===== src/rtl/add_seq.sv =====
// add_seq: chunk-serial adder/subtractor.
// A WIDTH-bit add or subtract is spread over N = WIDTH/CHUNK clocks.
// Each clock pushes one CHUNK-bit slice, LSB slice first, through a single
// narrow carry chain. The carry is kept in a register between slices.
// Subtraction is done as A + ~B + ~cin, so the same chain serves both modes.
// out/cout/ovf are updated only when the last slice completes.
module add_seq #(
  parameter int WIDTH = 16,
  parameter int CHUNK = 4
) (
  input  logic             clk,
  input  logic             rst_n,
  input  logic             start,
  input  logic             sub,
  input  logic [WIDTH-1:0] in_0,
  input  logic [WIDTH-1:0] in_1,
  input  logic             cin,
  output logic [WIDTH-1:0] out,
  output logic             cout,
  output logic             ovf,
  output logic             busy,
  output logic             done
);

  localparam int N     = WIDTH / CHUNK;
  localparam int CNT_W = (N > 1) ? $clog2(N) : 1;
  localparam logic [CNT_W-1:0] LAST = CNT_W'(N - 1);

  typedef enum logic {
    IDLE = 1'b0,
    RUN  = 1'b1
  } state_t;

  state_t           state_q, state_d;
  logic [CNT_W-1:0] cnt_q, cnt_d;
  logic [WIDTH-1:0] a_q, a_d;
  logic [WIDTH-1:0] b_q, b_d;
  logic             c_q, c_d;
  logic [WIDTH-1:0] res_q, res_d;
  logic [WIDTH-1:0] out_q, out_d;
  logic             cout_q, cout_d;
  logic             ovf_q, ovf_d;
  logic             busy_q, busy_d;
  logic             done_q, done_d;

  logic [CHUNK-1:0] a_chk;
  logic [CHUNK-1:0] b_chk;
  logic [CHUNK:0]   sum_chk;
  logic             msb_cin;
  logic [WIDTH-1:0] res_ins;

  // Select the current operand slices and merge the new sum slice into the result.
  always_comb begin
    a_chk   = '0;
    b_chk   = '0;
    res_ins = res_q;
    for (int j = 0; j < N; j++) begin
      if (cnt_q == CNT_W'(j)) begin
        a_chk = a_q[j*CHUNK +: CHUNK];
        b_chk = b_q[j*CHUNK +: CHUNK];
        res_ins[j*CHUNK +: CHUNK] = sum_chk[CHUNK-1:0];
      end
    end
  end

  // The shared narrow carry chain. The carry into the slice MSB is recovered
  // from the MSB sum bit. On the last slice this is the carry into the word
  // MSB, which gives the signed-overflow flag.
  always_comb begin
    sum_chk = {1'b0, a_chk} + {1'b0, b_chk} + {{CHUNK{1'b0}}, c_q};
    msb_cin = a_chk[CHUNK-1] ^ b_chk[CHUNK-1] ^ sum_chk[CHUNK-1];
  end

  // Next-state logic for the IDLE/RUN sequencer and its registered outputs.
  always_comb begin
    state_d = state_q;
    cnt_d   = cnt_q;
    a_d     = a_q;
    b_d     = b_q;
    c_d     = c_q;
    res_d   = res_q;
    out_d   = out_q;
    cout_d  = cout_q;
    ovf_d   = ovf_q;
    busy_d  = busy_q;
    done_d  = 1'b0;
    case (state_q)
      IDLE: begin
        if (start) begin
          a_d     = in_0;
          b_d     = sub ? ~in_1 : in_1;
          c_d     = cin ^ sub;
          cnt_d   = '0;
          res_d   = '0;
          busy_d  = 1'b1;
          state_d = RUN;
        end
      end
      RUN: begin
        res_d = res_ins;
        c_d   = sum_chk[CHUNK];
        if (cnt_q == LAST) begin
          out_d   = res_ins;
          cout_d  = sum_chk[CHUNK];
          ovf_d   = msb_cin ^ sum_chk[CHUNK];
          done_d  = 1'b1;
          busy_d  = 1'b0;
          cnt_d   = '0;
          state_d = IDLE;
        end else begin
          cnt_d = cnt_q + CNT_W'(1);
        end
      end
      default: begin
        state_d = IDLE;
        busy_d  = 1'b0;
      end
    endcase
  end

  // All state, with asynchronous clear that aborts any operation in flight.
  always_ff @(posedge clk or negedge rst_n) begin
    if (!rst_n) begin
      state_q <= IDLE;
      cnt_q   <= '0;
      a_q     <= '0;
      b_q     <= '0;
      c_q     <= 1'b0;
      res_q   <= '0;
      out_q   <= '0;
      cout_q  <= 1'b0;
      ovf_q   <= 1'b0;
      busy_q  <= 1'b0;
      done_q  <= 1'b0;
    end else begin
      state_q <= state_d;
      cnt_q   <= cnt_d;
      a_q     <= a_d;
      b_q     <= b_d;
      c_q     <= c_d;
      res_q   <= res_d;
      out_q   <= out_d;
      cout_q  <= cout_d;
      ovf_q   <= ovf_d;
      busy_q  <= busy_d;
      done_q  <= done_d;
    end
  end

  assign out  = out_q;
  assign cout = cout_q;
  assign ovf  = ovf_q;
  assign busy = busy_q;
  assign done = done_q;

endmodule


===== config.mk =====
export PLATFORM = ihp-sg13g2
export DESIGN_NAME = add_seq
export DESIGN_NICKNAME = d
export VERILOG_FILES = /design/src/rtl/add_seq.sv
export SDC_FILE = /design/constraint.sdc
export NUM_CORES = 1
export LEC_CHECK = 0
export BUFFER_PORTS_ARGS = -buffer_cell sg13g2_buf_1
export CAP_MARGIN = 40
export CORE_ASPECT_RATIO = 1.4
export CORE_MARGIN = 24
export CORE_UTILIZATION = 56
export CTS_BUF_LIST = sg13g2_buf_8 sg13g2_buf_16
export CTS_CLUSTER_SIZE = 4
export DETAILED_ROUTE_END_ITERATION = 6
export HOLD_SLACK_MARGIN = 0.15
export PLACE_DENSITY = 0.9
export SLEW_MARGIN = 25
export SYNTH_ARGS = -nofsm -noshare
export SYNTH_HDL_FRONTEND = slang
export SYNTH_SLANG_ARGS = --single-unit

===== constraint.sdc =====
create_clock -name clk -period 1.4 [get_ports clk]
set_clock_uncertainty 0.05 [all_clocks]
set_input_delay 0.28 -clock clk [delete_from_list [all_inputs] [get_ports clk]]
set_output_delay 0.28 -clock clk [all_outputs]
set_load 0.01 [all_outputs]

==> results of run 1 <==
logic make-up (layout without fill, tap and decap cells):
kind of cell,count (synthesis),in the layout,share of synthesized area
flip-flops,68,68,0.572
AND/OR/NAND/NOR,64,64,0.0875
AO/OA/AOI/OAI,54,54,0.0893
multiplexers,40,40,0.152
XOR/XNOR,25,25,0.0623
buffers and inverters,24,150,0.0374
per-layer routing:
metal	wire length, um	global-route usage	share of wire
Metal2	6630	0.209	0.57
Metal5	0	0	0
Metal3	4140	0.0908	0.36
Metal4	790	0.00365	0.068
path summary, 6_finish.rpt:
| check | end | slack, ns | depth (start not counted) |
|---|---|---|---|
| setup / recovery | res_q[5] | -0.01 | 7 |
| hold reg to reg | ovf | 0.23 | 2 |
| min in group asynchronous | res_q[11] | 0.29 | 1 |
| setup reg to reg | res_q[5] | -0.01 | 7 |
| max in group asynchronous | busy | 0.62 | 3 |
| hold / removal | b_q[7] | 0.16 | 3 |
area by class of cell:
| cell class | instances | area [um2] |
|---|---|---|
| Clock buffer | 17 | 749 |
| Clock inverter | 12 | 65.3 |
| Fill cell | 362 | 2540 |
| Inverter | 7 | 38.1 |
| Multi-Input combinational cell | 183 | 2280 |
| Sequential cell | 68 | 3330 |
| Timing Repair Buffer | 114 | 1050 |
what timing repair did:
action / in CTS / in global routing
setup endpoints to repair: 11 / 17
hold buffers: 17 / 0
endpoints found under the hold margin: 17 / 0
pin swaps: 1 / 8
resized for setup: 3 / 3
setup buffers: 1 / 2
per-stage QoR:
stage	setup WS, ns	utilization	setup TNS, ns
floorplan	0.122	-	0
global placement	0.0232	0.634	0
detailed placement	-0.0452	0.634	-0.313
CTS	0.0281	0.744	0
global route	-0.0670	0.747	-0.536
finish	-0.0146	0.747	-0.0146
cell usage after synthesis:
library cell,number,area (um2)
dfrbpq_1,68,3330
o21ai_1,41,372
mux2_1,32,581
nand2_1,28,203
xnor2_1,24,348
buf_1,14,102
nor2_1,11,79.8
mux4_1,8,305
and2_1,7,63.5
inv_1,7,38.1
nand3_1,7,63.5
nor2b_1,6,54.4
a21o_1,4,50.8
a21oi_1,4,36.3
a22oi_1,3,32.5
nand2b_1,3,27.2
or2_1,2,18.1
a21o_2,1,14.5
a21oi_2,1,14.5
buf_16,1,45.4
buf_2,1,9.07
buf_8,1,23.6
xor2_1,1,14.5
tightest hold or removal path, delay by kind of cell:
family          cells  cell delay, ns
xor+xnor            1            0.07
buf+inv             1            0.06
compound gates      1            0.05
power breakdown:
group,internal [uW],switching (uW)
combinational,1520,1480
clock,1730,694
sequential,3890,372
total,7140,2540
flip-flops by register name, summed over array words and instances (netlist names):
register and count:
a_q 16, b_q 16, out 16, res_q 12, cnt_q 2, busy 1, c_q 1, cout 1
done 1, ovf 1, state_q 1
==> run metrics, run 1 <==
clk sinks=between 60 and 70; # setup viols final=1; Final Hold Viols=0; post-synth net total=approximately 310; crit path DAT=approximately 1.5 ns; Die Area=roughly 23000 um2; placed cell area=between 6000 and 7000 um2; RSZ-0062 raised after global routing=yes; most frequent CP cell=o21ai_1; GRT Resource Usage Total=0.0725; Final Non-Filler Cells=about 400; maximum VDD drop=between 10 and 15 mV; wire length per cell=a little under 30 um; Tightest Pin Transition=between 0.2 and 0.25 ns; DP HPWL=approximately 8300 um; Well Taps=0; status=finished, violations left; minimum clock period=around 1.4 ns; most frequent cells in the layout=buf_1, dfrbpq_1, o21ai_1; crit path capture type=flop; Reg-to-Reg Start=cnt_q[0]; number of max-slew violations in the final report=0; mapped cell area=approximately 6000 um2; maxcap violations=0; n_diodes=0; Max stage delay on crit path=approximately 0.33 ns; Area growth syn-to-layout=29.1%; worst skew pair latency=0.29 ns; average cell area after synthesis=between 20 and 25 um2; H-Tree Depth=4; Post-DRT Antenna Nets=0; # nets final=between 400 and 500; initial antenna violation count=0; Ports=57; clk slew on worst S/H paths=0.03 ns; via/cell ratio=6.22; max-fanout violation count=1; register area share after synthesis=0.572; Pwr Total=just under 10000 uW; relative slew slack=0.901; row count=31; P_leak=between 0.2 and 0.25 uW; layout cell share with drive strength beyond 1=0.0848; first-pass GRT wire length=17800 um; DRC Markers=0; TritonCTS buffer count=17; WP data required=approximately 1.5 ns; most common cell after layout, fill and taps aside=buf_1; critical-path cell list=mux4_1, a21o_1, o21ai_1, xnor2_1, buf_2, o21ai_1, mux2_1; gr ovfl total=0; Synth Register Bits=68; Yosys cell types=23; startpoint class of the critical path=flop; core area=between 10000 and 15000 um2; largest net degree at the start of global routing=17; yosys warns=1; DR iter-0 viols=168; Pre-antenna DRT Iters=4; die extent in y=about 170 um; worst-path fanout max=7; hold slack=0.160 ns; placed insts=~350; CTS tree=done; Worst Setup SP=cnt_q[0]; PwrDens=roughly 1300 nW/um2; slowest CP cell=mux4_1; Worst Setup Path Type=flop to flop; count of input and output buffers=56; Worst Hold Class=input pin to flop; Max Root-Sink Buffers=2; initial core utilization=0.579; final WL=roughly 12000 um; chip width=between 100 and 150 um; Max Fclk=0.707 GHz; DR vias=2496; delay-heaviest family, CP=multiplexers; CP Buf/Inv Count=1; number of global-route vias before repair=roughly 2500; Post-Layout Inst Area=between 7000 and 8000 um2; failing checks=fanout limit, setup timing; Mapped Cells=approximately 280; Final GP Congestion=0.512; clk root buf=buf_8; crit share post-route=1.01; Hold Path Origin=in_1[7]; Final WS setup=-0.0146 ns
Power figures use the tool's default switching activity.
==> inputs of run 2 (changes only) <==
--- a/config.mk
+++ b/config.mk
@@ -5,6 +5,7 @@
 export SDC_FILE = /design/constraint.sdc
 export NUM_CORES = 1
 export LEC_CHECK = 0
+export ABC_AREA = 1
 export BUFFER_PORTS_ARGS = -buffer_cell sg13g2_buf_1
 export CAP_MARGIN = 40
 export CORE_ASPECT_RATIO = 1.4
==> run 2 against run 1 <==
The run still ends with fanout limit, setup timing unresolved. Setup slack lost 0.36 ns. First-iteration DRC count increased by 57%. Non-clock buffer count increased by 52. Die area up 0.15%. Hold slack improved by 0.0027 ns. Via count rose by 30%. Clock-buffer cell count unchanged. Register-to-register slack got worse by 0.36 ns. Cell area rose by 9.4%. Fmax fell by 20%. Sequential cell count is the same. Largest cell class unchanged. Highest routed layer is now Metal5.
==> run metrics, run 2 <==
complex-gate fraction of the synthesized area=0.111 (+0.0215); startpoint class of the critical path=flop; layout cell share with drive strength beyond 1=0.152 (+0.0668); number of global-route vias before repair=3079 (+23%); number of max-slew violations in the final report=0 (unchanged); crit path DAT=1.87 ns (+0.34 ns); xor/xnor share of the synthesized area=0.0522 (-0.0101); Post-DRT Antenna Nets=0 (unchanged); post-synth net total=380 (+22%); critical-path cell list=nor2_2, buf_8, buf_8, a22oi_1, nand3_1, xor2_1, buf_1, xor2_1, buf_2, buf_1, nand2_1, o21ai_1; wire length per cell=28.9 um (+0.42%); post-synthesis mux area share=0.0435 (-0.108); Worst Setup Path Type=flop to flop; n_diodes=0 (unchanged); DRC Markers=0 (unchanged); Yosys cell types=22 (-4.3%); simple-gate portion of the synthesized area=0.176 (+0.0890); CTS tree=done; worst skew pair latency=0.30 ns (about the same); Max Root-Sink Buffers=2 (unchanged); initial core utilization=0.580 (+0.00126); count of input and output buffers=56 (unchanged); yosys warns=1 (unchanged); minimum clock period=1.77 ns (+0.359 ns); TNS Setup=-5.12 ns (-5.10 ns); Tightest Pin Transition=0.329 ns (+0.0799 ns); most common cell in the netlist=dfrbpq_1; register area share after synthesis=0.570 (-0.00124); DR iter-0 viols=263 (+57%); initial antenna violation count=0 (unchanged); first-pass GRT wire length=21500 um (+21%); die extent in y=169 um (about the same); Max Fclk=0.564 GHz (-20%); WP data required=1.50 ns (-0.02 ns); Synth top cells by count=dfrbpq_1, nand2_1, o21ai_1; largest net degree at the start of global routing=17 (unchanged); Synth area leader=dfrbpq_1; Synth top area share=0.570 (-0.00124); average cell area after synthesis=17.0 um2 (-20%); hold slack=0.162 ns (+0.00269 ns); row count=31 (unchanged); relative slew slack=0.869 (-0.0319); RSZ-0062 raised after global routing=yes; H-Tree Depth=4 (unchanged); Ports=57 (unchanged); clk slew on worst S/H paths=0.03 ns (about the same); Mapped Cells=343 (+25%); Post-Layout Inst Area=8230 um2 (+9.4%); maxcap violations=0 (unchanged); Worst Hold Class=input pin to flop; main combinational cell family by area after synthesis=simple AND/OR/NAND/NOR gates; GRT Resource Usage Total=0.0884 (+0.0159); Max stage delay on crit path=0.25 ns (-0.08 ns); chip width=134 um (about the same); DP HPWL=8790 um (+5.7%); Pre-antenna DRT Iters=7 (+3); Well Taps=0 (unchanged); status=finished, violations left; mapped cell area=5840 um2 (+0.22%); # setup viols final=27 (+26); crit share post-route=1.27 (+0.256); clk sinks=68 (unchanged); Final WS setup=-0.374 ns (-0.359 ns); Primary FF master, synth=dfrbpq_1; most frequent cells in the layout=buf_1, dfrbpq_1, nand2_1; slowest CP cell=dfrbpq_2; max-fanout violation count=1 (unchanged); top post-synthesis cells by area=dfrbpq_1, nand2_1, o21ai_1; final WL=15100 um (+30%); TritonCTS buffer count=17 (unchanged); placed cell area=6570 um2 (+2.9%); Synth Register Bits=68 (unchanged); Die Area=22700 um2 (+0.15%); Area growth syn-to-layout=40.9%; # nets final=548 (+28%); worst-path fanout max=7 (unchanged); gr ovfl total=0 (unchanged); clk root buf=buf_8; failing checks=fanout limit, setup timing; Final GP Congestion=0.502 (-2.1%); core area=10100 um2 (unchanged); DR vias=3240 (+30%); crit path capture type=flop; most common cell after layout, fill and taps aside=buf_1; Final Hold Viols=0 (unchanged); via/cell ratio=6.22 (about the same)
run 2: cell count changes after synthesis, sizes merged, moves of 7 or more:
cell   change
nand2     +33
mux2      -18
nor2      +19
a21oi     +27
inv       +16
and2       -7
nand3     +11
o21ai      -8
mux4       -8
run 2: cell type report:
type	instances	area [um2]
sequential	68	3330
multi-input combinational	235	2350
fill	304	1840
timing repair buffer	166	1600
clock buffer	17	749
inverter	23	131
clock inverter	12	65.3
run 2: critical path: cells and delay by family, from the launching register on:
family	cells	cell delay, ns
buffers and inverters	5	0.52
xor gates and xnor gates	2	0.28
and+or+nand+nor	3	0.34
DFF	1	0.25
AOI/OAI and AO/OA	2	0.19
run 2: final timing paths:
kind / end / depth (start not counted) / slack [ns] / startpoint
max: out[14] / 12 / -0.37 / cnt_q[1]
max in group asynchronous: a_q[15] / 3 / 0.67 / rst_n
min in group asynchronous: cnt_q[0] / 1 / 0.28 / rst_n
max reg2reg: out[14] / 12 / -0.37 / cnt_q[1]
min: b_q[13] / 3 / 0.16 / in_1[13]
min reg2reg: out[0] / 2 / 0.24 / out[0]
run 2: through the flow:
| stage | utilization | worst slack, ns | cells |
|---|---|---|---|
| after floorplan | - | 0.0605 | 343 |
| after global placement | 0.652 | -0.0542 | 440 |
| after detailed placement | 0.652 | -0.218 | 440 |
| after CTS | 0.797 | -0.115 | 507 |
| after global routing | 0.818 | -0.439 | 521 |
| final | 0.818 | -0.374 | 521 |
run 2: metal layers:
| metal | up-vias | GRT usage | wire length, um |
|---|---|---|---|
| Metal1 | 1533 | - | - |
| Metal2 | 1495 | 0.250 | 8430 |
| Metal3 | 208 | 0.108 | 5200 |
| Metal4 | 4 | 0.0134 | 1420 |
| Metal5 | - | 0 | 34 |
run 2: cells by family (layout without fill, tap and decap cells):
group / count (synthesis) / in the layout
muxes: 14 / 14
and+or+nand+nor: 130 / 130
AOI/OAI and AO/OA: 70 / 70
DFF: 68 / 68
buffers and inverters: 40 / 218
xor gates and xnor gates: 21 / 21
run 2: what timing repair did:
action,4_1_cts,5_1_grt
setup buffers,10,14
pin swaps,9,13
endpoints found under the setup margin,27,28
resized for setup,27,16
endpoints found under the hold margin,29,1
hold buffers,29,1
Power of run 2 is left out: the tool's default activity adds up to more than one toggle a clock period on the data nets, which glitch-free logic cannot reach.
==> inputs of run 3 (changes only) <==
--- a/config.mk
+++ b/config.mk
@@ -8,14 +8,16 @@
 export ABC_AREA = 1
 export BUFFER_PORTS_ARGS = -buffer_cell sg13g2_buf_1
 export CAP_MARGIN = 40
+export CELL_PAD_IN_SITES_DETAIL_PLACEMENT = 0
+export CELL_PAD_IN_SITES_GLOBAL_PLACEMENT = 2
 export CORE_ASPECT_RATIO = 1.4
 export CORE_MARGIN = 24
-export CORE_UTILIZATION = 56
+export CORE_UTILIZATION = 37
 export CTS_BUF_LIST = sg13g2_buf_8 sg13g2_buf_16
 export CTS_CLUSTER_SIZE = 4
 export DETAILED_ROUTE_END_ITERATION = 6
 export HOLD_SLACK_MARGIN = 0.15
-export PLACE_DENSITY = 0.9
+export PLACE_DENSITY = 0.89
 export SLEW_MARGIN = 25
 export SYNTH_ARGS = -nofsm -noshare
 export SYNTH_HDL_FRONTEND = slang
==> run 3 against run 2 <==
Critical path depth down 1. Final cell count down 2.5%. Via count down 16%. Setup slack better by 0.20 ns. Clock-buffer cell count unchanged. Critical endpoint is now res_q[2]. Die area up 34%. Routed wire length down 24%. The flow still finishes with violations (fanout limit, setup timing). Non-clock buffer count down 13.
==> run metrics, run 3 (synthesized netlist as in run 2, its figures left out) <==
Hold Path Origin=in_1[3]; Max Root-Sink Buffers=2 (unchanged); worst-path fanout max=5 (-2); row count=38 (+23%); clk root buf=buf_8; CP Buf/Inv Count=3 (-2); core area=15200 um2 (+51%); Final WS setup=-0.169 ns (+0.205 ns); RSZ-0062 raised after global routing=yes; Well Taps=0 (unchanged); DR iter-0 viols=105 (-60%); number of global-route vias before repair=2995 (-2.7%); via/cell ratio=5.35 (-14%); gr ovfl total=0 (unchanged); crit share post-route=1.12 (-0.146); relative slew slack=0.881 (+0.0126); pre-CTS setup slack=-0.231 ns (-0.0128 ns); most frequent cells in the layout=buf_1, dfrbpq_1, nand2_1; n_diodes=0 (unchanged); DR vias=2718 (-16%); Tightest Pin Transition=0.298 ns (-0.0315 ns); Pre-antenna DRT Iters=4 (-3); hold endpoint=b_q[3]; delay-heaviest family, CP=compound AO/OA/AOI/OAI gates; final WL=11400 um (-24%); # nets final=535 (-2.4%); H-Tree Depth=4 (unchanged); DRC Markers=0 (unchanged); maxcap violations=0 (unchanged); Final Hold Viols=0 (unchanged); clk slew on worst S/H paths=0.03 ns (about the same); wire length per cell=22.5 um (-22%); Max stage delay on crit path=0.22 ns (-0.03 ns); die extent in y=197 um (+16%); Final GP Congestion=0.504 (+0.38%); first-pass GRT wire length=18300 um (-15%); Worst Setup Path Type=flop to flop; Reg-to-Reg Start=cnt_q[0]; critical-path cell list=buf_8, buf_8, nand2_2, o21ai_1, nor2_2, xnor2_1, o21ai_1, xor2_1, buf_2, a21oi_1, o21ai_1; CTS tree=done; clk sinks=68 (unchanged); most common cell after layout, fill and taps aside=buf_1; Worst R2R End=res_q[2]; placed cell area=6610 um2 (+0.72%); Post-Layout Inst Area=8050 um2 (-2.2%); initial core utilization=0.383 (-0.197); layout cell share with drive strength beyond 1=0.120 (-0.0316); hold slack=0.155 ns (-0.00712 ns); minimum clock period=1.57 ns (-0.205 ns); startpoint class of the critical path=flop; Worst Hold Class=input pin to flop; Max Fclk=0.637 GHz (+13%); WP data required=1.51 ns (about the same); Ports=57 (unchanged); largest net degree at the start of global routing=17 (unchanged); status=finished, violations left; crit path DAT=1.68 ns (-0.19 ns); count of input and output buffers=56 (unchanged); GRT Resource Usage Total=0.0546 (-0.0338); reg-to-reg setup timing slack=-0.17 ns (+0.20 ns); crit path capture type=flop; initial antenna violation count=0 (unchanged); TritonCTS buffer count=17 (unchanged); most frequent CP cell=o21ai_1; DP HPWL=8620 um (-2.0%); worst r2r path cells=11 (-1); chip width=154 um (+15%); # setup viols final=21 (-22%); hold path depth=3 (unchanged); number of max-slew violations in the final report=0 (unchanged); Post-DRT Antenna Nets=0 (unchanged); failing checks=fanout limit, setup timing; Metal4 WL=112 um (-92%); TNS Setup=-1.97 ns (+3.14 ns); worst skew pair latency=0.30 ns (about the same); DR WL Metal3=4670 um (-10%); max-fanout violation count=1 (unchanged); wire length on Metal2=6630 um (-21%); Die Area=30300 um2 (+34%); slowest CP cell=dfrbpq_2; Area growth syn-to-layout=37.9%
[run 3: changes by cell type in the layout (fill, tap and decap cells not counted)]
cell,previous run,this run
inv_1,32,33
inv_2,3,2
nand2_1,46,52
buf_2,18,14
buf_4,6,0
buf_1,109,107
nor2_2,7,5
buf_8,4,5
nand2_2,15,9
nor2_1,23,25
dlygate4sd3_1,30,28
[run 3: layout make-up]
cell class                 count  area (um2)
multi-input combinational    235        2320
clock inverter                12        65.3
timing repair buffer         153        1460
clock buffer                  17         749
fill                         871        7180
inverter                      23         129
sequential                    68        3330
[run 3: how the worst max path moves through the flow]
stage	start	endpoint	slack (ns)	depth (start not counted)
2_1_floorplan	cnt_q[0]	out[10]	0.06	9
3_3_place_gp	cnt_q[0]	out[6]	-0.19	11
3_5_place_dp	cnt_q[0]	out[6]	-0.23	11
4_1_cts	cnt_q[0]	res_q[6]	-0.15	11
5_1_grt	cnt_q[0]	res_q[6]	-0.30	11
6_report	cnt_q[0]	res_q[2]	-0.17	11
[run 3: repair_timing]
item / CTS / global route
setup buffers: 5 / 3
pin swaps: 8 / 6
endpoints found under the setup margin: 27 / 28
hold endpoints to repair: 25 / 3
hold buffers: 25 / 3
gates cloned: 0 / 0
resized for setup: 15 / 11
[run 3: worst register-to-register path, stage delays in order (launching register included)]
cell and delay [ns]:
dfrbpq_2 0.22, buf_8 0.09, buf_8 0.06, nand2_2 0.05, o21ai_1 0.14, nor2_2 0.07
xnor2_1 0.11, o21ai_1 0.18, xor2_1 0.14, buf_2 0.13, a21oi_1 0.09, o21ai_1 0.10
[run 3: metal layers]
layer | GRT usage | up-vias | part of all wire
Metal5 | 0 | - | 0.000088
Metal4 | 0 | 2 | 0.0098
Metal3 | 0.0819 | 24 | 0.41
Metal2 | 0.143 | 1184 | 0.58
Metal1 | - | 1508 | -
[run 3: stage by stage]
step	utilization	std cells
floorplan	-	343
global placement	0.434	445
detailed placement	0.434	445
CTS	0.521	503
global route	0.529	508
finish	0.529	508
Power of run 3 is left out for the same reason.
